This design was run with modified .lib files in place of the original ASAP7 PDK's. Gate delays, capacitances and power were changed (see the excerpt below), so these are not the results of the original ASAP7. The PDK's .lef, .gds and wire RC files are unchanged.

### src/rtl/alu_pkg.sv
// Shared definitions for the 16-bit ALU and its two-requester arbiter front end.
package alu_pkg;

    localparam int DATA_W    = 16;
    localparam int OP_W      = 4;
    localparam int NUM_FLAGS = 5;

    localparam int FLG_CB = 4;
    localparam int FLG_Z  = 3;
    localparam int FLG_S  = 2;
    localparam int FLG_C  = 1;
    localparam int FLG_P  = 0;

    typedef enum logic [1:0] {
        IDLE = 2'd0,
        EXEC = 2'd1,
        RESP = 2'd2
    } state_e;

    typedef enum logic [3:0] {
        OP_ADD  = 4'h0,
        OP_SUB  = 4'h1,
        OP_AND  = 4'h2,
        OP_OR   = 4'h3,
        OP_XOR  = 4'h4,
        OP_NOT  = 4'h5,
        OP_SHL  = 4'h6,
        OP_SHR  = 4'h7,
        OP_INC  = 4'h8,
        OP_DEC  = 4'h9,
        OP_ASR  = 4'hA,
        OP_ROL  = 4'hB,
        OP_ROR  = 4'hC,
        OP_NAND = 4'hD,
        OP_NOR  = 4'hE,
        OP_XNOR = 4'hF
    } op_e;

endpackage

### src/rtl/alu_16_bit.sv
// Clocked ALU: combinational op decode followed by LAT register stages on result and flags.
module alu_16_bit #(
    parameter int DATA_W = alu_pkg::DATA_W,
    parameter int OP_W   = alu_pkg::OP_W,
    parameter int LAT    = 1
) (
    input  logic              clk,
    input  logic              rst_n,
    input  logic [DATA_W-1:0] a,
    input  logic [DATA_W-1:0] b,
    input  logic [OP_W-1:0]   op,
    output logic [DATA_W-1:0] q_out,
    output logic              carry_borrow,
    output logic              zero,
    output logic              sign,
    output logic              carry_flag,
    output logic              parity
);
    import alu_pkg::*;

    localparam int MSB = DATA_W - 1;
    localparam logic [DATA_W:0] ONE = 1;

    op_e                           op_sel;
    logic [DATA_W:0]               sum;
    logic [DATA_W-1:0]             res_d;
    logic [NUM_FLAGS-1:0]          flags_d;
    logic                          cb;
    logic                          cf;
    logic [LAT-1:0][DATA_W-1:0]    data_pipe_q;
    logic [LAT-1:0][NUM_FLAGS-1:0] flag_pipe_q;

    assign op_sel = op_e'(op);

    // Arithmetic ops run one bit wide so the top bit is carry (add) or borrow (sub).
    always_comb begin
        sum   = '0;
        res_d = '0;
        cb    = 1'b0;
        cf    = 1'b0;
        case (op_sel)
            OP_ADD: begin
                sum   = {1'b0, a} + {1'b0, b};
                res_d = sum[MSB:0];
                cb    = sum[DATA_W];
            end
            OP_SUB: begin
                sum   = {1'b0, a} - {1'b0, b};
                res_d = sum[MSB:0];
                cb    = sum[DATA_W];
            end
            OP_AND:  res_d = a & b;
            OP_OR:   res_d = a | b;
            OP_XOR:  res_d = a ^ b;
            OP_NOT:  res_d = ~a;
            OP_SHL: begin
                res_d = {a[MSB-1:0], 1'b0};
                cf    = a[MSB];
            end
            OP_SHR: begin
                res_d = {1'b0, a[MSB:1]};
                cf    = a[0];
            end
            OP_INC: begin
                sum   = {1'b0, a} + ONE;
                res_d = sum[MSB:0];
                cb    = sum[DATA_W];
            end
            OP_DEC: begin
                sum   = {1'b0, a} - ONE;
                res_d = sum[MSB:0];
                cb    = sum[DATA_W];
            end
            OP_ASR: begin
                res_d = {a[MSB], a[MSB:1]};
                cf    = a[0];
            end
            OP_ROL: begin
                res_d = {a[MSB-1:0], a[MSB]};
                cf    = a[MSB];
            end
            OP_ROR: begin
                res_d = {a[0], a[MSB:1]};
                cf    = a[0];
            end
            OP_NAND: res_d = ~(a & b);
            OP_NOR:  res_d = ~(a | b);
            OP_XNOR: res_d = ~(a ^ b);
            default: res_d = '0;
        endcase

        flags_d         = '0;
        flags_d[FLG_CB] = cb;
        flags_d[FLG_Z]  = (res_d == '0);
        flags_d[FLG_S]  = res_d[MSB];
        flags_d[FLG_C]  = cf;
        flags_d[FLG_P]  = ^res_d;
    end

    always_ff @(posedge clk or negedge rst_n) begin
        if (!rst_n) begin
            data_pipe_q <= '0;
            flag_pipe_q <= '0;
        end else begin
            data_pipe_q[0] <= res_d;
            flag_pipe_q[0] <= flags_d;
            for (int i = 1; i < LAT; i++) begin
                data_pipe_q[i] <= data_pipe_q[i-1];
                flag_pipe_q[i] <= flag_pipe_q[i-1];
            end
        end
    end

    assign q_out        = data_pipe_q[LAT-1];
    assign carry_borrow = flag_pipe_q[LAT-1][FLG_CB];
    assign zero         = flag_pipe_q[LAT-1][FLG_Z];
    assign sign         = flag_pipe_q[LAT-1][FLG_S];
    assign carry_flag   = flag_pipe_q[LAT-1][FLG_C];
    assign parity       = flag_pipe_q[LAT-1][FLG_P];

endmodule

### src/rtl/alu_arbiter.sv
// Round-robin front end sharing one clocked ALU between two valid/ready requesters,
// one operation in flight at a time, result returned to the issuing requester.
module alu_arbiter #(
    parameter int DATA_W  = alu_pkg::DATA_W,
    parameter int OP_W    = alu_pkg::OP_W,
    parameter int ALU_LAT = 1
) (
    input  logic                            clk,
    input  logic                            reset,
    input  logic                            req0_valid,
    output logic                            req0_ready,
    input  logic [DATA_W-1:0]               req0_a,
    input  logic [DATA_W-1:0]               req0_b,
    input  logic [OP_W-1:0]                 req0_op,
    input  logic                            req1_valid,
    output logic                            req1_ready,
    input  logic [DATA_W-1:0]               req1_a,
    input  logic [DATA_W-1:0]               req1_b,
    input  logic [OP_W-1:0]                 req1_op,
    output logic                            rsp0_valid,
    input  logic                            rsp0_ready,
    output logic                            rsp1_valid,
    input  logic                            rsp1_ready,
    output logic [DATA_W-1:0]               rsp_data,
    output logic [alu_pkg::NUM_FLAGS-1:0]   rsp_flags,
    output logic                            busy
);
    import alu_pkg::*;

    localparam int CNT_W = $clog2(ALU_LAT + 1);

    state_e                 state_q, state_d;
    logic                   last_grant_q, last_grant_d;
    logic                   owner_q, owner_d;
    logic [DATA_W-1:0]      a_q, a_d;
    logic [DATA_W-1:0]      b_q, b_d;
    logic [OP_W-1:0]        op_q, op_d;
    logic [CNT_W-1:0]       exec_cnt_q, exec_cnt_d;
    logic [DATA_W-1:0]      rsp_data_q, rsp_data_d;
    logic [NUM_FLAGS-1:0]   rsp_flags_q, rsp_flags_d;

    logic                   grant0, grant1;
    logic [DATA_W-1:0]      alu_q;
    logic [NUM_FLAGS-1:0]   alu_flags;
    logic                   alu_cb, alu_z, alu_s, alu_c, alu_p;

    alu_16_bit #(
        .DATA_W (DATA_W),
        .OP_W   (OP_W),
        .LAT    (ALU_LAT)
    ) u_alu (
        .clk          (clk),
        .rst_n        (reset),
        .a            (a_q),
        .b            (b_q),
        .op           (op_q),
        .q_out        (alu_q),
        .carry_borrow (alu_cb),
        .zero         (alu_z),
        .sign         (alu_s),
        .carry_flag   (alu_c),
        .parity       (alu_p)
    );

    assign alu_flags = {alu_cb, alu_z, alu_s, alu_c, alu_p};

    // last_grant_q names the requester that won the previous contest; the other wins a tie.
    always_comb begin
        grant0       = req0_valid && (!req1_valid || last_grant_q);
        grant1       = req1_valid && (!req0_valid || !last_grant_q);

        state_d      = state_q;
        last_grant_d = last_grant_q;
        owner_d      = owner_q;
        a_d          = a_q;
        b_d          = b_q;
        op_d         = op_q;
        exec_cnt_d   = exec_cnt_q;
        rsp_data_d   = rsp_data_q;
        rsp_flags_d  = rsp_flags_q;

        case (state_q)
            IDLE: begin
                if (grant0 || grant1) begin
                    a_d        = grant1 ? req1_a  : req0_a;
                    b_d        = grant1 ? req1_b  : req0_b;
                    op_d       = grant1 ? req1_op : req0_op;
                    owner_d    = grant1;
                    exec_cnt_d = CNT_W'(ALU_LAT);
                    state_d    = EXEC;
                end
            end
            EXEC: begin
                // One cycle for operands to reach the ALU plus ALU_LAT register stages.
                if (exec_cnt_q == '0) begin
                    rsp_data_d  = alu_q;
                    rsp_flags_d = alu_flags;
                    state_d     = RESP;
                end else begin
                    exec_cnt_d = exec_cnt_q - CNT_W'(1);
                end
            end
            RESP: begin
                if (owner_q ? rsp1_ready : rsp0_ready) begin
                    last_grant_d = owner_q;
                    state_d      = IDLE;
                end
            end
            default: state_d = IDLE;
        endcase
    end

    always_ff @(posedge clk or negedge reset) begin
        if (!reset) begin
            state_q      <= IDLE;
            last_grant_q <= 1'b1;
            owner_q      <= 1'b0;
            a_q          <= '0;
            b_q          <= '0;
            op_q         <= '0;
            exec_cnt_q   <= '0;
            rsp_data_q   <= '0;
            rsp_flags_q  <= '0;
        end else begin
            state_q      <= state_d;
            last_grant_q <= last_grant_d;
            owner_q      <= owner_d;
            a_q          <= a_d;
            b_q          <= b_d;
            op_q         <= op_d;
            exec_cnt_q   <= exec_cnt_d;
            rsp_data_q   <= rsp_data_d;
            rsp_flags_q  <= rsp_flags_d;
        end
    end

    // Ready is gated by reset so nothing looks accepted while reset is held.
    assign req0_ready = reset && (state_q == IDLE) && grant0;
    assign req1_ready = reset && (state_q == IDLE) && grant1;
    assign rsp0_valid = (state_q == RESP) && !owner_q;
    assign rsp1_valid = (state_q == RESP) && owner_q;
    assign busy       = (state_q != IDLE);
    assign rsp_data   = rsp_data_q;
    assign rsp_flags  = rsp_flags_q;

endmodule

### config.mk
export PLATFORM = asap7
export DESIGN_NAME = alu_arbiter
export DESIGN_NICKNAME = d
export VERILOG_FILES = /design/src/rtl/alu_pkg.sv /design/src/rtl/alu_16_bit.sv /design/src/rtl/alu_arbiter.sv
export SDC_FILE = /design/constraint.sdc
export NUM_CORES = 1
export LEC_CHECK = 0
export BUFFER_PORTS_ARGS = -buffer_cell BUFx2_ASAP7_75t_R
export CAP_MARGIN = 20
export CORE_MARGIN = 2
export CORE_UTILIZATION = 61
export CORNER = TC
export CTS_CLUSTER_SIZE = 20
export DETAILED_ROUTE_END_ITERATION = 8
export PLACE_DENSITY = 0.84
export RECOVER_POWER = 50
export SYNTH_ARGS = -nofsm -noshare
export SYNTH_HDL_FRONTEND = slang
export SYNTH_SLANG_ARGS = --single-unit
export TC_NLDM_LIB_FILES = /design/modified/asap7sc7p5t_AO_RVT_TT_nldm_211120.lib /design/modified/asap7sc7p5t_INVBUF_RVT_TT_nldm_220122.lib /design/modified/asap7sc7p5t_OA_RVT_TT_nldm_211120.lib /design/modified/asap7sc7p5t_SIMPLE_RVT_TT_nldm_211120.lib /design/modified/asap7sc7p5t_SEQ_RVT_TT_nldm_220123.lib
### constraint.sdc
# times in ps, capacitances in fF
create_clock -name clk -period 800 [get_ports clk]
set_input_delay 80 -clock clk [delete_from_list [all_inputs] [get_ports clk]]
set_output_delay 80 -clock clk [all_outputs]
set_load 1 [all_outputs]
### asap7_excerpts/config.mk
# Some lines of asap7/config.mk
# A value set with ?= is a default, which the design's own settings replace.
export DONT_USE_CELLS          = *x1p*_ASAP7* *xp*_ASAP7*
export DONT_USE_CELLS          += SDF* ICG*
export IO_PLACER_H             ?= M4
export IO_PLACER_V             ?= M5
export MIN_ROUTING_LAYER       ?= M2
export MIN_CLK_ROUTING_LAYER   ?= M4
export MAX_ROUTING_LAYER       ?= M7
### asap7_excerpts/tech.lef
# Some lines of asap7/lef/asap7_tech_1x_201209.lef
LAYER M2
  TYPE ROUTING ;
  DIRECTION HORIZONTAL ;
  WIDTH 0.018 ;
  PITCH 0.045 0.036 ;
END M2
LAYER M3
  TYPE ROUTING ;
  DIRECTION VERTICAL ;
  PITCH 0.036 ;
  WIDTH 0.018 ;
END M3
LAYER M4
  TYPE ROUTING ;
  DIRECTION HORIZONTAL ;
  PITCH 0.048 ;
  WIDTH 0.024 ;
END M4
LAYER M5
  TYPE ROUTING ;
  DIRECTION VERTICAL ;
  PITCH 0.048 ;
  WIDTH 0.024 ;
END M5
LAYER M6
  TYPE ROUTING ;
  DIRECTION HORIZONTAL ;
  PITCH 0.064 ;
  WIDTH 0.032 ;
END M6
LAYER M7
  TYPE ROUTING ;
  DIRECTION VERTICAL ;
  PITCH 0.064 ;
  WIDTH 0.032 ;
  TYPE ROUTING ;
  DIRECTION VERTICAL ;
END M7
# Some lines of asap7/lef/asap7sc7p5t_28_R_1x_220121a.lef
SITE asap7sc7p5t
  CLASS CORE ;
  SIZE 0.054 BY 0.270 ;
END asap7sc7p5t
### asap7_excerpts/setRC.tcl
# Some lines of asap7/setRC.tcl
# Resistance in kohm and capacitance in fF, per um of wire. Final timing uses extracted values instead.
set_layer_rc -layer M2 -resistance 4.62311E-02 -capacitance 1.84542E-01
set_layer_rc -layer M3 -resistance 3.63251E-02 -capacitance 1.53955E-01
set_layer_rc -layer M4 -resistance 2.03083E-02 -capacitance 1.89434E-01
set_layer_rc -layer M5 -resistance 1.93005E-02 -capacitance 1.71593E-01
set_layer_rc -layer M6 -resistance 1.18619E-02 -capacitance 1.76146E-01
set_layer_rc -layer M7 -resistance 1.25311E-02 -capacitance 1.47030E-01
set_wire_rc -signal -resistance 3.23151E-02 -capacitance 1.73323E-01
set_wire_rc -clock -resistance 5.13971E-02 -capacitance 1.44549E-01
### asap7_excerpts/modified/cells.lib
/* Modified .lib (not the original ASAP7 values) */
/* An excerpt, not the whole library; the values are the modified ones that the flow read. It holds,
   for a selection of cell families, the type with the most total area after synthesis of the first
   run. Some cells of the worst setup path after synthesis of the first run are included. Some of
   that path's arcs have their delay table, with only the index points near the path's slews and
   loads. Of an arc's conditions, only those that set its delay on the path are kept. The other
   tables are samples, cut to their first index points. Units and nominal conditions, the same in
   each file, are given once. Everything else is left out. */
/* /design/modified/asap7sc7p5t_AO_RVT_TT_nldm_211120.lib (modified) */
library (asap7sc7p5t_AO_RVT_TT_nldm_211120) {
  delay_model : table_lookup;
  capacitive_load_unit (1,ff);
  leakage_power_unit : "1pW";
  time_unit : "1ps";
  voltage_unit : "1V";
  nom_voltage : 0.7;
  lu_table_template (delay_template_7x7_x1) {
    variable_1 : input_net_transition;
    variable_2 : total_output_net_capacitance;
  }
  cell (AO21x1_ASAP7_75t_R) {
    area : 0.08748;
    pin (Y) {
      direction : output;
      function : "(A1 * A2) + (B)";
      timing () {
        related_pin : "B";
        timing_sense : positive_unate;
        timing_type : combinational;
        when : "(!A1 * A2)";
        cell_fall (delay_template_7x7_x1) {
          index_1 ("10, 20");
          index_2 ("0.72, 1.44");
          values ( \
            "21.3966, 24.3566", \
            "23.8789, 26.8191" \
          );
        }
      }
    }
    pin (A1) {
      direction : input;
      capacitance : 0.494862;
    }
    pin (A2) {
      direction : input;
      capacitance : 0.507318;
    }
    pin (B) {
      direction : input;
      capacitance : 0.507956;
    }
  }
  cell (AOI21x1_ASAP7_75t_R) {
    area : 0.11664;
    leakage_power () {
      value : 99.028;
    }
    pin (Y) {
      direction : output;
      function : "(!A1 * !B) + (!A2 * !B)";
    }
    pin (A1) {
      direction : input;
      capacitance : 0.990143;
    }
    pin (A2) {
      direction : input;
      capacitance : 0.857327;
    }
    pin (B) {
      direction : input;
      capacitance : 1.00959;
    }
  }
}
/* /design/modified/asap7sc7p5t_INVBUF_RVT_TT_nldm_220122.lib (modified) */
library (asap7sc7p5t_INVBUF_RVT_TT_nldm_211120) {
  lu_table_template (delay_template_7x7_x1) {
    variable_1 : input_net_transition;
    variable_2 : total_output_net_capacitance;
  }
  cell (BUFx2_ASAP7_75t_R) {
    area : 0.0729;
    leakage_power () {
      value : 125.512;
    }
    pin (Y) {
      direction : output;
      function : "A";
      timing () {
        related_pin : "A";
        timing_sense : positive_unate;
        timing_type : combinational;
        cell_rise (delay_template_7x7_x1) {
          index_1 ("5, 10");
          index_2 ("1.44, 2.88, 5.76");
          values ( \
            "17.1391, 20.4947, 26.5415", \
            "18.9382, 22.2233, 28.3809" \
          );
        }
      }
    }
    pin (A) {
      direction : input;
      capacitance : 0.560993;
    }
  }
  cell (INVx1_ASAP7_75t_R) {
    area : 0.04374;
    leakage_power () {
      value : 29.6721;
    }
    pin (Y) {
      direction : output;
      function : "!A";
      timing () {
        related_pin : "A";
        timing_sense : negative_unate;
        timing_type : combinational;
        cell_fall (delay_template_7x7_x1) {
          index_1 ("20, 40, 80");
          index_2 ("1.44, 2.88, 5.76");
          values ( \
            "18.3228, 25.2103, 37.9449", \
            "24.417, 33.679, 48.0171", \
            "32.4935, 45.4793, 64.5852" \
          );
        }
      }
    }
    pin (A) {
      direction : input;
      capacitance : 0.638526;
    }
  }
}
/* /design/modified/asap7sc7p5t_OA_RVT_TT_nldm_211120.lib (modified) */
library (asap7sc7p5t_OA_RVT_TT_nldm_211120) {
  lu_table_template (delay_template_7x7_x1) {
    variable_1 : input_net_transition;
    variable_2 : total_output_net_capacitance;
  }
  power_lut_template (power_template_7x7_x1) {
    variable_1 : input_transition_time;
    variable_2 : total_output_net_capacitance;
  }
  cell (OA211x2_ASAP7_75t_R) {
    area : 0.11664;
    leakage_power () {
      value : 107.743;
    }
    pin (Y) {
      direction : output;
      function : "(A1 * B * C) + (A2 * B * C)";
      internal_power () {
        related_pin : "C";
        when : "(!A1 * A2 * B)";
        rise_power (power_template_7x7_x1) {
          index_1 ("5, 10, 20");
          index_2 ("1.44, 2.88");
          values ( \
            "0.213468, 0.220479", \
            "0.211232, 0.218402", \
            "0.209639, 0.216259" \
          );
        }
      }
    }
    pin (A1) {
      direction : input;
      capacitance : 0.541782;
    }
    pin (A2) {
      direction : input;
      capacitance : 0.573768;
    }
    pin (B) {
      direction : input;
      capacitance : 0.437131;
    }
    pin (C) {
      direction : input;
      capacitance : 0.448944;
    }
  }
  cell (OA33x2_ASAP7_75t_R) {
    area : 0.1458;
    pin (Y) {
      direction : output;
      function : "(A1 * B1) + (A1 * B2) + (A1 * B3) + (A2 * B1) + (A2 * B2) + (A2 * B3) + (A3 * B1) + (A3 * B2) + (A3 * B3)";
      timing () {
        related_pin : "B1";
        timing_sense : positive_unate;
        timing_type : combinational;
        when : "(A1 * !A2 * !A3 * !B2 * !B3)";
        cell_fall (delay_template_7x7_x1) {
          index_1 ("5, 10");
          index_2 ("1.44, 2.88");
          values ( \
            "60.1729, 67.7319", \
            "61.8493, 69.4003" \
          );
        }
      }
    }
    pin (A1) {
      direction : input;
      capacitance : 0.572486;
    }
    pin (A2) {
      direction : input;
      capacitance : 0.539271;
    }
    pin (A3) {
      direction : input;
      capacitance : 0.61099;
    }
    pin (B1) {
      direction : input;
      capacitance : 0.609237;
    }
    pin (B2) {
      direction : input;
      capacitance : 0.587719;
    }
    pin (B3) {
      direction : input;
      capacitance : 0.649425;
    }
  }
}
/* /design/modified/asap7sc7p5t_SIMPLE_RVT_TT_nldm_211120.lib (modified) */
library (asap7sc7p5t_SIMPLE_RVT_TT_nldm_211120) {
  lu_table_template (delay_template_7x7_x1) {
    variable_1 : input_net_transition;
    variable_2 : total_output_net_capacitance;
  }
  power_lut_template (power_template_7x7_x1) {
    variable_1 : input_transition_time;
    variable_2 : total_output_net_capacitance;
  }
  cell (AND2x2_ASAP7_75t_R) {
    area : 0.08748;
    leakage_power () {
      value : 112.34;
    }
    pin (Y) {
      direction : output;
      function : "(A * B)";
      timing () {
        related_pin : "B";
        timing_sense : positive_unate;
        timing_type : combinational;
        cell_fall (delay_template_7x7_x1) {
          index_1 ("40, 80, 160");
          index_2 ("1.44, 2.88");
          values ( \
            "42.8573, 47.3035", \
            "55.5049, 60.2416", \
            "73.2594, 78.5552" \
          );
        }
      }
    }
    pin (A) {
      direction : input;
      capacitance : 0.517159;
    }
    pin (B) {
      direction : input;
      capacitance : 0.563165;
    }
  }
  cell (FAx1_ASAP7_75t_R) {
    area : 0.20412;
    pin (CON) {
      direction : output;
      function : "(!A * !B) + (!A * !CI) + (!B * !CI)";
      timing () {
        related_pin : "CI";
        timing_sense : negative_unate;
        timing_type : combinational;
        when : "(!A * B)";
        cell_rise (delay_template_7x7_x1) {
          index_1 ("5, 10, 20");
          index_2 ("1.44, 2.88");
          values ( \
            "36.5382, 53.6698", \
            "38.8164, 55.9622", \
            "43.4742, 60.5966" \
          );
        }
      }
    }
    pin (SN) {
      direction : output;
      function : "(A * B * !CI) + (A * !B * CI) + (!A * B * CI) + (!A * !B * !CI)";
    }
    pin (A) {
      direction : input;
      capacitance : 1.49811;
    }
    pin (B) {
      direction : input;
      capacitance : 1.6373;
    }
    pin (CI) {
      direction : input;
      capacitance : 1.22546;
    }
  }
  cell (MAJx2_ASAP7_75t_R) {
    area : 0.13122;
    leakage_power () {
      value : 178.943;
    }
    pin (Y) {
      direction : output;
      function : "(A * B) + (A * C) + (B * C)";
    }
    pin (A) {
      direction : input;
      capacitance : 0.490047;
    }
    pin (B) {
      direction : input;
      capacitance : 0.924722;
    }
    pin (C) {
      direction : input;
      capacitance : 0.786388;
    }
  }
  cell (NAND2x1_ASAP7_75t_R) {
    area : 0.08748;
    leakage_power () {
      value : 54.7413;
    }
    pin (Y) {
      direction : output;
      function : "(!A) + (!B)";
      timing () {
        related_pin : "A";
        timing_sense : negative_unate;
        timing_type : combinational;
        cell_rise (delay_template_7x7_x1) {
          index_1 ("5, 10");
          index_2 ("0.72, 1.44, 2.88");
          values ( \
            "11.4148, 14.6754, 21.0351", \
            "13.3018, 16.6694, 23.0078" \
          );
        }
      }
      internal_power () {
        related_pin : "B";
        rise_power (power_template_7x7_x1) {
          index_1 ("5, 10");
          index_2 ("0.72, 1.44");
          values ( \
            "0.22104, 0.229833", \
            "0.212344, 0.219233" \
          );
        }
      }
    }
    pin (A) {
      direction : input;
      capacitance : 0.802048;
    }
    pin (B) {
      direction : input;
      capacitance : 0.802168;
    }
  }
  cell (NOR2x1_ASAP7_75t_R) {
    area : 0.08748;
    leakage_power () {
      value : 44.3139;
    }
    pin (Y) {
      direction : output;
      function : "(!A * !B)";
      timing () {
        related_pin : "A";
        timing_sense : negative_unate;
        timing_type : combinational;
        cell_rise (delay_template_7x7_x1) {
          index_1 ("5, 10");
          index_2 ("0.72, 1.44");
          values ( \
            "9.97086, 12.985", \
            "11.5862, 14.6242" \
          );
        }
      }
    }
    pin (A) {
      direction : input;
      capacitance : 1.0314;
    }
    pin (B) {
      direction : input;
      capacitance : 1.0477;
    }
  }
  cell (OR2x2_ASAP7_75t_R) {
    area : 0.08748;
    pin (Y) {
      direction : output;
      function : "(A) + (B)";
      timing () {
        related_pin : "B";
        timing_sense : positive_unate;
        timing_type : combinational;
        cell_fall (delay_template_7x7_x1) {
          index_1 ("40, 80, 160");
          index_2 ("1.44, 2.88, 5.76");
          values ( \
            "34.5967, 38.2116, 44.1689", \
            "43.3212, 47.0974, 53.2429", \
            "55.2274, 59.3191, 65.7545" \
          );
        }
      }
    }
    pin (A) {
      direction : input;
      capacitance : 0.526986;
    }
    pin (B) {
      direction : input;
      capacitance : 0.541595;
    }
  }
  cell (OR3x1_ASAP7_75t_R) {
    area : 0.08748;
    leakage_power () {
      value : 54.3326;
    }
    pin (Y) {
      direction : output;
      function : "(A) + (B) + (C)";
    }
    pin (A) {
      direction : input;
      capacitance : 0.615169;
    }
    pin (B) {
      direction : input;
      capacitance : 0.575184;
    }
    pin (C) {
      direction : input;
      capacitance : 0.575482;
    }
  }
  cell (TIEHIx1_ASAP7_75t_R) {
    area : 0.04374;
    leakage_power () {
      value : 0.605015;
    }
    pin (H) {
      direction : output;
      function : "1";
    }
  }
  cell (XNOR2x2_ASAP7_75t_R) {
    area : 0.16038;
    leakage_power () {
      value : 120.634;
    }
    pin (Y) {
      direction : output;
      function : "(A * B) + (!A * !B)";
    }
    pin (A) {
      direction : input;
      capacitance : 0.924022;
    }
    pin (B) {
      direction : input;
      capacitance : 0.893331;
    }
  }
  cell (XOR2x1_ASAP7_75t_R) {
    area : 0.17496;
    pin (Y) {
      direction : output;
      function : "(A * !B) + (!A * B)";
      timing () {
        related_pin : "B";
        timing_sense : positive_unate;
        timing_type : combinational;
        when : "!A";
        cell_fall (delay_template_7x7_x1) {
          index_1 ("10, 20, 40");
          index_2 ("0.72, 1.44, 2.88");
          values ( \
            "34.99, 37.9877, 42.9141", \
            "39.7474, 42.7691, 47.7546", \
            "48.5812, 51.7099, 56.5874" \
          );
        }
      }
    }
    pin (A) {
      direction : input;
      capacitance : 1.44305;
    }
    pin (B) {
      direction : input;
      capacitance : 1.44645;
    }
  }
}
/* /design/modified/asap7sc7p5t_SEQ_RVT_TT_nldm_220123.lib (modified) */
library (asap7sc7p5t_SEQ_RVT_TT_nldm_220123) {
  lu_table_template (delay_template_7x7) {
    variable_1 : input_net_transition;
    variable_2 : total_output_net_capacitance;
  }
  power_lut_template (passive_power_template_7x1) {
    variable_1 : input_transition_time;
  }
  cell (DFFASRHQNx1_ASAP7_75t_R) {
    area : 0.37908;
    leakage_power () {
      value : 155.82;
    }
    pin (QN) {
      direction : output;
      function : "IQN";
      timing () {
        related_pin : "CLK";
        timing_sense : non_unate;
        timing_type : rising_edge;
        cell_rise (delay_template_7x7) {
          index_1 ("5, 10");
          index_2 ("2.88, 5.76");
          values ( \
            "78.0019, 94.9304", \
            "80.0765, 97.0061" \
          );
        }
      }
    }
    pin (CLK) {
      direction : input;
      capacitance : 0.513818;
      internal_power () {
        when : "(!D * !RESETN * !SETN * !QN)";
        rise_power (passive_power_template_7x1) {
          index_1 ("5, 10");
          values ( \
            "0.301726, 0.298442" \
          );
        }
      }
    }
    pin (D) {
      direction : input;
      capacitance : 0.623464;
    }
    pin (RESETN) {
      direction : input;
      capacitance : 0.821167;
    }
    pin (SETN) {
      direction : input;
      capacitance : 1.19819;
    }
    ff (IQN,IQNN) {
      clear : "!SETN";
      clocked_on : "CLK";
      next_state : "!D";
      preset : "!RESETN";
    }
  }
}
Results with the modified .lib:
Cells and area after synthesis of the first run, for the excerpt's cell types
{"lib_cell": "DFFASRHQNx1", "n": 81, "total_area_um2": 30.705}
{"lib_cell": "NAND2x1", "n": 104, "total_area_um2": 9.098}
{"lib_cell": "OA211x2", "n": 59, "total_area_um2": 6.882}
{"lib_cell": "XNOR2x2", "n": 37, "total_area_um2": 5.934}
{"lib_cell": "BUFx2", "n": 78, "total_area_um2": 5.686}
{"lib_cell": "AOI21x1", "n": 47, "total_area_um2": 5.482}
{"lib_cell": "AO21x1", "n": 55, "total_area_um2": 4.811}
{"lib_cell": "INVx1", "n": 109, "total_area_um2": 4.768}
{"lib_cell": "MAJx2", "n": 35, "total_area_um2": 4.593}
{"lib_cell": "OR3x1", "n": 45, "total_area_um2": 3.937}
{"lib_cell": "NOR2x1", "n": 31, "total_area_um2": 2.712}
{"lib_cell": "OR2x2", "n": 31, "total_area_um2": 2.712}
{"lib_cell": "AND2x2", "n": 26, "total_area_um2": 2.274}
{"lib_cell": "OA33x2", "n": 5, "total_area_um2": 0.729}
{"lib_cell": "FAx1", "n": 2, "total_area_um2": 0.408}
{"lib_cell": "XOR2x1", "n": 1, "total_area_um2": 0.175}
{"lib_cell": "TIEHIx1", "n": 1, "total_area_um2": 0.044}
{"lib_cell": "types not in the excerpt (36)", "n": 263, "total_area_um2": 32.222}
{"lib_cell": "total", "n": 1010, "total_area_um2": 123.172}

Cell delays on the worst setup path before layout of the first run
No wires, ideal clock.
{"block": "synth_launch", "path_kind": "reg2reg", "launch_clk_at_ps": 0.0}
{"lib_cell": "DFFASRHQNx1", "pins": "CLK -> QN", "edges": "rise -> rise", "input_transition_ps": 0.0, "load_cap_fF": 4.24, "arc_delay_ps": 83.9, "out_arrival_ps": 83.9}
{"lib_cell": "INVx1", "pins": "A -> Y", "edges": "rise -> fall", "input_transition_ps": 60.8, "load_cap_fF": 2.82, "arc_delay_ps": 39.3, "out_arrival_ps": 123.3}
{"lib_cell": "OR2x2", "pins": "B -> Y", "edges": "fall -> fall", "input_transition_ps": 44.4, "load_cap_fF": 1.23, "arc_delay_ps": 35.0, "out_arrival_ps": 158.3}
{"lib_cell": "FAx1", "pins": "CI -> CON", "edges": "fall -> rise", "input_transition_ps": 12.0, "load_cap_fF": 2.41, "arc_delay_ps": 51.3, "out_arrival_ps": 209.5}
{"lib_cell": "FAx1", "pins": "CON -> SN", "edges": "rise -> fall", "input_transition_ps": 101.7, "load_cap_fF": 0.56, "arc_delay_ps": 36.2, "out_arrival_ps": 245.7}
{"lib_cell": "AND2x2", "pins": "B -> Y", "edges": "fall -> fall", "input_transition_ps": 47.7, "load_cap_fF": 0.51, "arc_delay_ps": 42.4, "out_arrival_ps": 288.1}
{"lib_cell": "AO21x1", "pins": "B -> Y", "edges": "fall -> fall", "input_transition_ps": 11.6, "load_cap_fF": 0.61, "arc_delay_ps": 21.3, "out_arrival_ps": 309.4}
{"lib_cell": "OA33x2", "pins": "B1 -> Y", "edges": "fall -> fall", "input_transition_ps": 9.8, "load_cap_fF": 0.49, "arc_delay_ps": 56.8, "out_arrival_ps": 366.2}
{"lib_cell": "AND5x1", "pins": "D -> Y", "edges": "fall -> fall", "input_transition_ps": 21.7, "load_cap_fF": 0.37, "arc_delay_ps": 37.6, "out_arrival_ps": 403.7}
{"lib_cell": "AO32x1", "pins": "A2 -> Y", "edges": "fall -> fall", "input_transition_ps": 9.8, "load_cap_fF": 2.04, "arc_delay_ps": 34.0, "out_arrival_ps": 437.7}
{"lib_cell": "XOR2x1", "pins": "B -> Y", "edges": "fall -> fall", "input_transition_ps": 19.8, "load_cap_fF": 0.79, "arc_delay_ps": 40.0, "out_arrival_ps": 477.7}
{"lib_cell": "XNOR2x2", "pins": "B -> Y", "edges": "fall -> fall", "input_transition_ps": 22.0, "load_cap_fF": 0.92, "arc_delay_ps": 43.2, "out_arrival_ps": 520.9}
{"lib_cell": "XNOR2x2", "pins": "A -> Y", "edges": "fall -> rise", "input_transition_ps": 15.3, "load_cap_fF": 1.43, "arc_delay_ps": 47.1, "out_arrival_ps": 568.0}
{"lib_cell": "XNOR2x1", "pins": "B -> Y", "edges": "rise -> rise", "input_transition_ps": 18.6, "load_cap_fF": 0.89, "arc_delay_ps": 34.3, "out_arrival_ps": 602.2}
{"lib_cell": "XNOR2x2", "pins": "B -> Y", "edges": "rise -> fall", "input_transition_ps": 25.4, "load_cap_fF": 0.79, "arc_delay_ps": 56.1, "out_arrival_ps": 658.4}
{"lib_cell": "XNOR2x2", "pins": "B -> Y", "edges": "fall -> rise", "input_transition_ps": 14.6, "load_cap_fF": 1.41, "arc_delay_ps": 46.3, "out_arrival_ps": 704.6}
{"lib_cell": "XNOR2x1", "pins": "A -> Y", "edges": "rise -> rise", "input_transition_ps": 18.9, "load_cap_fF": 0.62, "arc_delay_ps": 34.2, "out_arrival_ps": 738.9}
{"block": "synth_capture", "t_arrival_ps": 738.9, "required_ps": 767.6, "path_slack_ps": 28.8}

Results with the modified .lib:
==> results.md, run 1 <==
* Period Utilization, post-route at 0.954
* Post-CTS clock slew at the launch and capture registers of the worst setup and hold paths at 29 ps
* Number of distinct standard cells referenced by the synthesized netlist at 53
* Cell with the most instances after synthesis: INVx1_ASAP7_75t_R
* Vias after detailed routing at 10,000
* Main combinational cell family by area after synthesis: compound AO/OA/AOI/OAI gates
* Setup TNS at 0 ps
* Cell area after technology mapping at 123 sq um
* Critical path launch point type: flop
* Share of the core filled with cells in the final layout at 0.685
* Top cell types by occurrence after synthesis: INVx1_ASAP7_75t_R (109), NAND2x1_ASAP7_75t_R (104), DFFASRHQNx1_ASAP7_75t_R (81), BUFx2_ASAP7_75t_R (78), OA21x2_ASAP7_75t_R (60)
* Slowest stage cell on the critical path: DFFASRHQNx1_ASAP7_75t_R
* Buffers added on ports at 103
* DR iter-0 viols at 360
* Final count of negative-setup-slack endpoints at 0
* Worst reg2reg startpoint: a_q[1]$_DFFE_PN0P_
* Maximum root-to-sink buffer count at 2
* I/O pin count at 104
* End of the worst register-to-register path: u_alu.flag_pipe_q[0]$_DFF_PN0_
* Adder-cell area share of the yosys netlist at 0.0406
* First-pass DRT Iterations at 4
* Drt drc at 0
* Timing-limited maximum frequency at 1310 MHz
* Net count reported at finish at 1,240
* Worst max-slew margin expressed relative to the limit at 0.177
* Xor and xnor area share after synthesis at 0.0820
* Maximum number of pins on one net before global-route repair at 67
* Path class of the lowest-slack min-delay path: in -> reg
* Average via count per standard cell at 7.90
* Post-cts sizing count at 0
* Die extent in y at 18.2 um
* Number of buffers created by CTS at 9
* Clk Tree Root Cell: BUFx4_ASAP7_75t_R
* Type of the setup path with the least slack: reg -> reg
* Kind of cell with the highest combined delay on the critical path: XOR/XNOR gates
* Most used flip-flop cell after synthesis: DFFASRHQNx1_ASAP7_75t_R
* Sink Count at 81
* Synth top area share at 0.249
* Share of flip-flops with an asynchronous set or reset at 1.00
* FF-to-FF path depth at 13
* Total grt overflow at 0
* Global placer's final weighted congestion at 0.675
* Wire length of the first global-routing pass at 4500 um
* Cell types occupying the most area after synthesis: DFFASRHQNx1_ASAP7_75t_R (25%), NAND2x1_ASAP7_75t_R (7.4%), OA211x2_ASAP7_75t_R (5.6%)
* Critical path fanouts, max at 16
* Type of destination of the critical path: flop
* GRT Total Usage at 0.106
* Antenna viol nets, final at 0
* Buffering stage count on the worst path with inverters included at 1
* Run status: finished clean
* Number of gates on the worst path with buffers counted at 13
* Number of warnings issued by yosys at 1
* Wirelength per Cell at 2.33 um
* Required @ worst endpoint at 844 ps
* P&R area growth vs syn at 10.4%
* Dominant cell type by area after synthesis: DFFASRHQNx1_ASAP7_75t_R
* Gate count after technology mapping at 1,010
* Initial standard-cell utilization of the core at 0.620
* Total length of routed M3 wires at 1390 um
* Cell occurring most often along the worst timing path: XNOR2x1_ASAP7_75t_R
* Total Routed Length at 2960 um
* Worst slew pin tran at 263 ps
* Data arrival time of the critical path at 807 ps
* Vias in the first global route at 8,755
* Endpoint of the worst setup timing path: u_alu.flag_pipe_q[0]$_DFF_PN0_
* MaxCap Viol Count at 0
* R2R Setup Slk at 37 ps
* Clock latency at the later pin of the worst-skew pair at 68 ps
* H-tree depth at 3
* Delay of the slowest critical-path stage at 81 ps
* RSZ-0062 raised after global routing: no
* Fraction of final layout cells sized beyond drive strength 1 at 0.396
* Tmin final at 763 ps
* Core ar. at 199 sq um
* CTS tree: built
* Row count at 52
* Setup repair bufs after CTS at 0
* Worst clock skew at 5.14 ps
* Simple-Gate Fraction of Synth Area at 0.234
* Part of the Yosys area used for sequential elements at 0.249
* Number of storage elements in the synthesis netlist at 81
* Compound-Gate Fraction of Synth Area at 0.291
* CTS hold repair buffers at 0
* Slew Limit Fails at 0
* Detailed-routing wirelength on M2 at 985 um
* DR WL M4 at 472 um
* CP Launch Point: a_q[1]$_DFFE_PN0P_
* Horizontal die dimension at 18.2 um
* Avg Cell Area, Syn at 0.122 sq um
* N_diodes at 0
* Origin of the worst min-delay path: rsp1_ready
* Final hold viol count at 0
* Estimated wirelength of the detail-placed design at 2360 um
* Cell-by-cell listing of the critical path: BUFx3 > AND4x1 > AND4x2 > XNOR2x2 > OA211x2 > OA211x2 > OA21x2 > XNOR2x1 > XNOR2x2 > XNOR2x1 > XNOR2x1 > XNOR2x1 > XNOR2x1
* Die area at 332 sq um
[cell usage in the layout, fill, tap and decap left out, drive strengths merged, types with 15 or more instances in the layout]
cell       netlist  routed
AND4            17      17
AND3            25      25
AND2            28      28
MAJ             35      35
INV            113     118
OA21            60      60
DFFASRHQN       81      81
AO21            55      55
AOI21           47      47
NAND2          104     104
NOR2            31      31
OA211           59      59
AO221           15      15
BUF             93     163
OAI21           18      18
XNOR2           47      47
OR2             32      32
XOR2            15      15
TIEHI            1      81
OR3             47      47
[metrics by stage]
step	cell area (sq um)	setup WS [ps]	hold slack, ps	cells
after floorplan	127	28.8	48.0	1090
after global routing	136	25.3	27.0	1269
after CTS	136	40.8	18.5	1269
final	136	37.0	29.6	1269
after global placement	134	50.8	71.1	1253
after detailed placement	134	43.3	75.1	1253
[routing by layer]
layer | global-route usage | vias up | part of all wire
M7 | 0.00155 | - | 0.0014
M2 | 0.239 | 5208 | 0.33
M5 | 0.0278 | 7 | 0.035
M3 | 0.207 | 975 | 0.47
M4 | 0.0402 | 117 | 0.16
M6 | 0 | 2 | 0.0014
M1 | - | 3719 | -
[worst reg2reg max path, delay by kind of cell, from the launching register on]
family                    cells  stage delay, ps
DFF                           1              81
xor gates and xnor gates      7             308
AOI/OAI and AO/OA             3             155
buffers and inverters         1              44
and+or+nand+nor               2             153
[state kept, by name, indices dropped and copies added (netlist names)]
name,count
u_alu.flag_pipe_q,5
op_q,4
rsp_data,15
b_q,16
u_alu.q_out,15
last_grant_q,1
owner_q,1
exec_cnt_q,1
state_q,2
a_q,16
rsp_flags,5
[worst min path at each step]
| stage | end | slack [ps] | cells past startpoint |
|---|---|---|---|
| 4_1_cts | rsp_flags[0]$_DFFE_PN0P_ | 19 | 1 |
| 2_1_floorplan | last_grant_q$_DFFE_PN1P_ | 48 | 0 |
| 3_3_place_gp | op_q[2]$_DFFE_PN0P_ | 71 | 1 |
| 6_report | last_grant_q$_DFFE_PN1P_ | 30 | 3 |
| 5_1_grt | last_grant_q$_DFFE_PN1P_ | 27 | 3 |
| 3_5_place_dp | op_q[2]$_DFFE_PN0P_ | 75 | 1 |
[area by class of cell]
cell class                 count  area (sq um)
clock inverter                 5         0.437
timing repair buffer         152          12.0
inverter                     113          5.03
multi-input combinational    722          79.8
tie                           81          3.54
clock buffer                  11          1.43
sequential                    81          30.7
tap                          104          3.03
fill                        1041          62.6
[cell families after synthesis]
kind of cell	count (synthesis)
AO/OA/AOI/OAI	311
XOR/XNOR	62
adder cells (fa/ha/maj)	37
buffers and inverters	206
flip-flops	81
other	1
AND/OR/NAND/NOR	312
Power of run 1 is left out: the tool's default activity adds up to more than one toggle a clock period on the data nets, which glitch-free logic cannot reach.
==> inputs of run 2 (changes only) <==
- ABC_AREA: unset -> 1
- CORE_UTILIZATION: 61 -> 45
- PLACE_DENSITY: 0.84 -> unset
Results with the modified .lib:
==> results.md, run 2 <==
* Run status: finished clean
* Synth top area share at 0.199
* H-tree depth at 3
* Most common library cell in the layout ignoring fill and taps: NAND2x1_ASAP7_75t_R
* Filler cell count in the final layout at 1,948
* Number of buffers created by CTS at 9
* Number of warnings issued by yosys at 1
* Delay of the slowest critical-path stage at 121 ps
* Period Utilization, post-route at 0.818
* P&R area growth vs syn at 8.92%
* Post-CTS clock slew at the launch and capture registers of the worst setup and hold paths at 29 ps
* Cell types occupying the most area after synthesis: DFFASRHQNx1_ASAP7_75t_R (20%), NAND2x1_ASAP7_75t_R (15%), NOR2x1_ASAP7_75t_R (13%)
* Pre-CTS worst setup slack at 157 ps
* Worst slew pin tran at 223 ps
* Die area at 507 sq um
* Wirelength per Cell at 2.34 um
* R2R Setup Slk at 146 ps
* Cell area after technology mapping at 154 sq um
* Sink Count at 81
* Dominant cell type by area after synthesis: DFFASRHQNx1_ASAP7_75t_R
* First-pass DRT Iterations at 3
* CTS tree: built
* Required @ worst endpoint at 848 ps
* Buffering stage count on the worst path with inverters included at 5
* Average via count per standard cell at 6.97
* End of the worst register-to-register path: u_alu.flag_pipe_q[0]$_DFF_PN0_
* Row count at 68
* Post-cts sizing count at 0
* DR iter-0 viols at 138
* Path class of the lowest-slack min-delay path: in -> reg
* Top Registers: a_q: 16 flops, b_q: 16 flops
* Worst max-slew margin expressed relative to the limit at 0.303
* Slowest stage cell on the critical path: DFFASRHQNx1_ASAP7_75t_R
* Cell occurring most often along the worst timing path: NAND2x1_ASAP7_75t_R
* Final count of negative-setup-slack endpoints at 0
* Part of the Yosys area used for sequential elements at 0.199
* FF-to-FF path depth at 21
* GRT Total Usage at 0.0924
* CTS hold repair buffers at 0
* Drt drc at 0
* Antenna viol nets, final at 0
* Most used flip-flop cell after synthesis: DFFASRHQNx1_ASAP7_75t_R
* Buffers added on ports at 103
* Total grt overflow at 0
* Data arrival time of the critical path at 702 ps
* Estimated wirelength of the detail-placed design at 3320 um
* Post-route cell area at 168 sq um
* RSZ-0062 raised after global routing: no
* Final hold viol count at 0
* Worst hold path depth at 2
* Origin of the worst min-delay path: rsp1_ready
* Cell area reported after detailed placement at 166 sq um
* Worst clock skew at 6.18 ps
* Cell-by-cell listing of the critical path: INVx2 > NOR2x1 > INVx1 > FAx1 > INVx1 > NAND3x1 > AOI21x1 > AO21x1 > NAND2x1 > NAND3x1 > NAND2x1 > INVx2 > NAND2x1 > NAND2x1 > AOI21x1 > NOR2x1 > AOI21x1 > INVx2 > NAND2x1 > NAND2x1 > NAND2x2
* Maximum number of pins on one net before global-route repair at 47
* Least setup slack across all paths after layout at 146 ps
* Type of the setup path with the least slack: reg -> reg
* Die extent in y at 22.5 um
* Wire length of the first global-routing pass at 5870 um
* Setup TNS at 0 ps
* Number of storage elements in the synthesis netlist at 81
* Maximum root-to-sink buffer count at 2
* Total Routed Length at 3880 um
* Horizontal die dimension at 22.5 um
* Clock latency at the later pin of the worst-skew pair at 70 ps
* Critical path fanouts, max at 8
* Share of the core filled with cells in the final layout at 0.496
* Slew Limit Fails at 0
* Critical path launch point type: flop
* Setup repair bufs after CTS at 0
* Net count reported at finish at 1,595
* Share of flip-flops with an asynchronous set or reset at 1.00
* N_diodes at 0
* Number of distinct standard cells referenced by the synthesized netlist at 36
* Vias in the first global route at 10,400
* Initial standard-cell utilization of the core at 0.456
* Tmin final at 654 ps
* Vias after detailed routing at 11,500
* MaxCap Viol Count at 0
* Kind of cell with the highest combined delay on the critical path: simple AND/OR/NAND/NOR gates
* Avg Cell Area, Syn at 0.114 sq um
* Worst reg2reg startpoint: a_q[0]$_DFFE_PN0P_
* Top cell types by occurrence after synthesis: NAND2x1_ASAP7_75t_R (258), NOR2x1_ASAP7_75t_R (226), AOI21x1_ASAP7_75t_R (157), INVx1_ASAP7_75t_R (147), AO21x1_ASAP7_75t_R (90)
* Global placer's final weighted congestion at 0.615
* Fraction of final layout cells sized beyond drive strength 1 at 0.216
* Clk Tree Root Cell: BUFx4_ASAP7_75t_R
* I/O pin count at 104
* Min-Delay Endpoint: last_grant_q$_DFFE_PN1P_
* Top library cells by usage in the layout, fill and taps aside: NAND2x1_ASAP7_75t_R (258), NOR2x1_ASAP7_75t_R (226), AOI21x1_ASAP7_75t_R (157)
* Timing-limited maximum frequency at 1530 MHz
* Gate count after technology mapping at 1,357
* Cell with the most instances after synthesis: NAND2x1_ASAP7_75t_R
* Type of destination of the critical path: flop
* Core ar. at 339 sq um
==> run 2: metal layers <==
layer	part of all wire	track usage	wire length, um	up-vias
M7	0	0	0	-
M6	0	0	0	0
M5	0.017	0.0160	66	0
M4	0.093	0.0318	361	50
M3	0.48	0.185	1860	515
M2	0.41	0.215	1590	6369
M1	-	-	-	4602
==> run 2: worst max-delay path by stage <==
stage                     cells after the start               start                             end  slack [ps]
after floorplan                              22  a_q[0]$_DFFE_PN0P_  u_alu.flag_pipe_q[0]$_DFF_PN0_         250
after global placement                       21  a_q[0]$_DFFE_PN0P_  u_alu.flag_pipe_q[0]$_DFF_PN0_         169
after detailed placement                     20  a_q[0]$_DFFE_PN0P_  u_alu.flag_pipe_q[0]$_DFF_PN0_         157
after CTS                                    20  a_q[0]$_DFFE_PN0P_  u_alu.flag_pipe_q[0]$_DFF_PN0_         149
after global routing                         20  a_q[0]$_DFFE_PN0P_  u_alu.flag_pipe_q[0]$_DFF_PN0_         117
final                                        21  a_q[0]$_DFFE_PN0P_  u_alu.flag_pipe_q[0]$_DFF_PN0_         146
==> run 2: layout make-up <==
class,count,area (sq um),area share
multi-input combinational,1043,110,0.656
sequential,81,30.7,0.183
inverter,185,8.92,0.0530
timing repair buffer,114,8.41,0.0500
tap,136,3.97,0.0236
tie,81,3.54,0.0211
clock buffer,15,2.29,0.0136
clock inverter,1,0.0729,0.000433
==> run 2: logic make-up (layout without fill, tap and decap cells) <==
logic type,Yosys count,count (layout),share of synthesized area
buffers and inverters,232,315,0.0867
AO/OA/AOI/OAI,369,369,0.270
adder cells (fa/ha/maj),2,2,0.00264
flip-flops,81,81,0.199
AND/OR/NAND/NOR,672,672,0.441
other,1,81,0.000283
==> run 2: through the flow <==
step	hold WS, ps	std cells
global route	20.0	1656
global placement	80.1	1640
detailed placement	80.7	1640
CTS	22.3	1656
finish	27.8	1656
floorplan	48.0	1437
Power of run 2 is left out for the same reason.
==> inputs of run 3 (changes only) <==
- PLACE_DENSITY: unset -> 0.67
- clock period: 800 -> 600 ps (I/O delays scaled with it)
Results with the modified .lib:
==> results.md, run 3 (synthesized netlist as in run 2, its figures left out) <==
* Run status: finished clean
* Horizontal die dimension at 22.5 um
* Buffers added on ports at 103
* Cell occurring most often along the worst timing path: NAND2x1_ASAP7_75t_R
* Worst slew pin tran at 241 ps
* Total grt overflow at 0
* GRT Total Usage at 0.0913
* Average via count per standard cell at 7.10
* Initial standard-cell utilization of the core at 0.456
* Worst clock skew at 7.01 ps
* Post-cts sizing count at 0
* Drt drc at 0
* Net count reported at finish at 1,635
* Slowest stage cell on the critical path: DFFASRHQNx1_ASAP7_75t_R
* Timing-limited maximum frequency at 1740 MHz
* Worst reg2reg startpoint: op_q[3]$_DFFE_PN0P_
* Wire length of the first global-routing pass at 5880 um
* Final hold viol count at 0
* Fraction of final layout cells sized beyond drive strength 1 at 0.236
* Setup TNS at 0 ps
* Delay of the slowest critical-path stage at 123 ps
* Period Utilization, post-route at 0.960
* Vias in the first global route at 10,700
* Critical path launch point type: flop
* Maximum root-to-sink buffer count at 2
* Vias after detailed routing at 12,000
* P&R area growth vs syn at 10.9%
* Die area at 507 sq um
* CTS tree: built
* Slew Limit Fails at 0
* I/O pin count at 104
* Post-CTS clock slew at the launch and capture registers of the worst setup and hold paths at 32 ps
* DR WL M4 at 479 um
* Critical path fanouts, max at 12
* Type of the setup path with the least slack: reg -> reg
* Required @ worst endpoint at 651 ps
* Number of buffers created by CTS at 9
* DR iter-0 viols at 135
* Global placer's final weighted congestion at 0.652
* First-pass DRT Iterations at 4
* Type of destination of the critical path: flop
* MaxCap Viol Count at 0
* Estimated wirelength of the detail-placed design at 3300 um
* CP Launch Point: op_q[3]$_DFFE_PN0P_
* Total length of routed M3 wires at 1790 um
* Clock latency at the later pin of the worst-skew pair at 72 ps
* Wirelength per Cell at 2.26 um
* Top Registers: a_q: 16 flops, b_q: 16 flops
* Sink Count at 81
* Row count at 68
* Antenna viol nets, final at 0
* Clk Tree Root Cell: BUFx4_ASAP7_75t_R
* Top library cells by usage in the layout, fill and taps aside: NAND2x1_ASAP7_75t_R (258), NOR2x1_ASAP7_75t_R (226), AOI21x1_ASAP7_75t_R (157)
* Final count of negative-setup-slack endpoints at 0
* Most common library cell in the layout ignoring fill and taps: NAND2x1_ASAP7_75t_R
* Data arrival time of the critical path at 627 ps
* Maximum number of pins on one net before global-route repair at 53
* Detailed-routing wirelength on M2 at 1490 um
* Path class of the lowest-slack min-delay path: in -> async
* H-tree depth at 3
* Die extent in y at 22.5 um
* RSZ-0062 raised after global routing: no
* Core ar. at 339 sq um
* Tmin final at 576 ps
* Worst max-slew margin expressed relative to the limit at 0.248
* N_diodes at 0
* Total Routed Length at 3840 um
* Cell-by-cell listing of the critical path: NAND2x1 > NOR2x1 > NAND2x1 > NAND2x1 > NOR2x1 > NAND2x1 > NOR2x1 > NAND3x1 > AOI21x1 > INVx2 > AOI21x1 > NOR2x1 > NAND2x1 > AOI21x1 > NOR2x1 > NAND2x1 > NAND2x2
run 3: changes by cell type in the layout (fill, tap and decap cells not counted):
cell                      change
BUFx2_ASAP7_75t_R             -1
BUFx10_ASAP7_75t_R            -4
BUFx3_ASAP7_75t_R            +41
CKINVDCx6p67_ASAP7_75t_R      +1
INVx5_ASAP7_75t_R             +1
INVx6_ASAP7_75t_R             +2
BUFx24_ASAP7_75t_R            -1
INVx3_ASAP7_75t_R             +1
run 3: critical path, delay by kind of cell (launching register included):
| family | cells | cell delay (ps) |
|---|---|---|
| simple gates | 13 | 335 |
| buf+inv | 1 | 21 |
| compound gates | 3 | 71 |
| flops | 1 | 123 |
run 3: cell type report:
| cell class | count | area [sq um] |
|---|---|---|
| fillers | 1901 | 168 |
| multi-input cells | 1043 | 110 |
| flip-flops and latches | 81 | 30.7 |
| inverters | 185 | 8.92 |
| repair buffers | 154 | 11.9 |
| well taps | 136 | 3.97 |
| clock buffers | 10 | 1.04 |
| clock inverters | 6 | 0.831 |
| tie cells | 81 | 3.54 |
run 3: timing repair:
| item | in CTS | in global routing |
|---|---|---|
| setup buffers | 0 | 0 |
| endpoints found under the hold margin | 29 | 1 |
| setup endpoints to repair | 0 | 0 |
| hold buffers | 1 | 1 |
run 3: metrics by stage:
| stage | setup WS [ps] | hold WS (ps) | instances | util | instance area [sq um] |
|---|---|---|---|---|---|
| after floorplan | 49.8 | 28.0 | 1437 | - | 158 |
| after global placement | 36.3 | 72.9 | 1678 | 0.499 | 169 |
| after detailed placement | 33.3 | 73.3 | 1678 | 0.499 | 169 |
| after CTS | 28.3 | 0.930 | 1695 | 0.505 | 171 |
| after global routing | 2.54 | 15.7 | 1696 | 0.505 | 171 |
| final | 23.9 | 19.5 | 1696 | 0.505 | 171 |
run 3: routing by layer:
metal,GRT usage,share of wire
M4,0.0347,0.12
M3,0.178,0.47
M2,0.215,0.39
M6,0,0
M7,0,0
M5,0.0155,0.021
run 3: worst paths after layout:
kind | end | slack [ps] | depth (start not counted)
max | u_alu.flag_pipe_q[0]$_DFF_PN0_ | 24 | 17
min | rsp_data[0]$_DFFE_PN0P_ | 20 | 2
max reg2reg | u_alu.flag_pipe_q[0]$_DFF_PN0_ | 24 | 17
min reg2reg | rsp_flags[1]$_DFFE_PN0P_ | 74 | 2
max in group asynchronous | last_grant_q$_DFFE_PN1P_ | 347 | 3
min in group clk | last_grant_q$_DFFE_PN1P_ | 20 | 3
Power of run 3 is left out for the same reason.
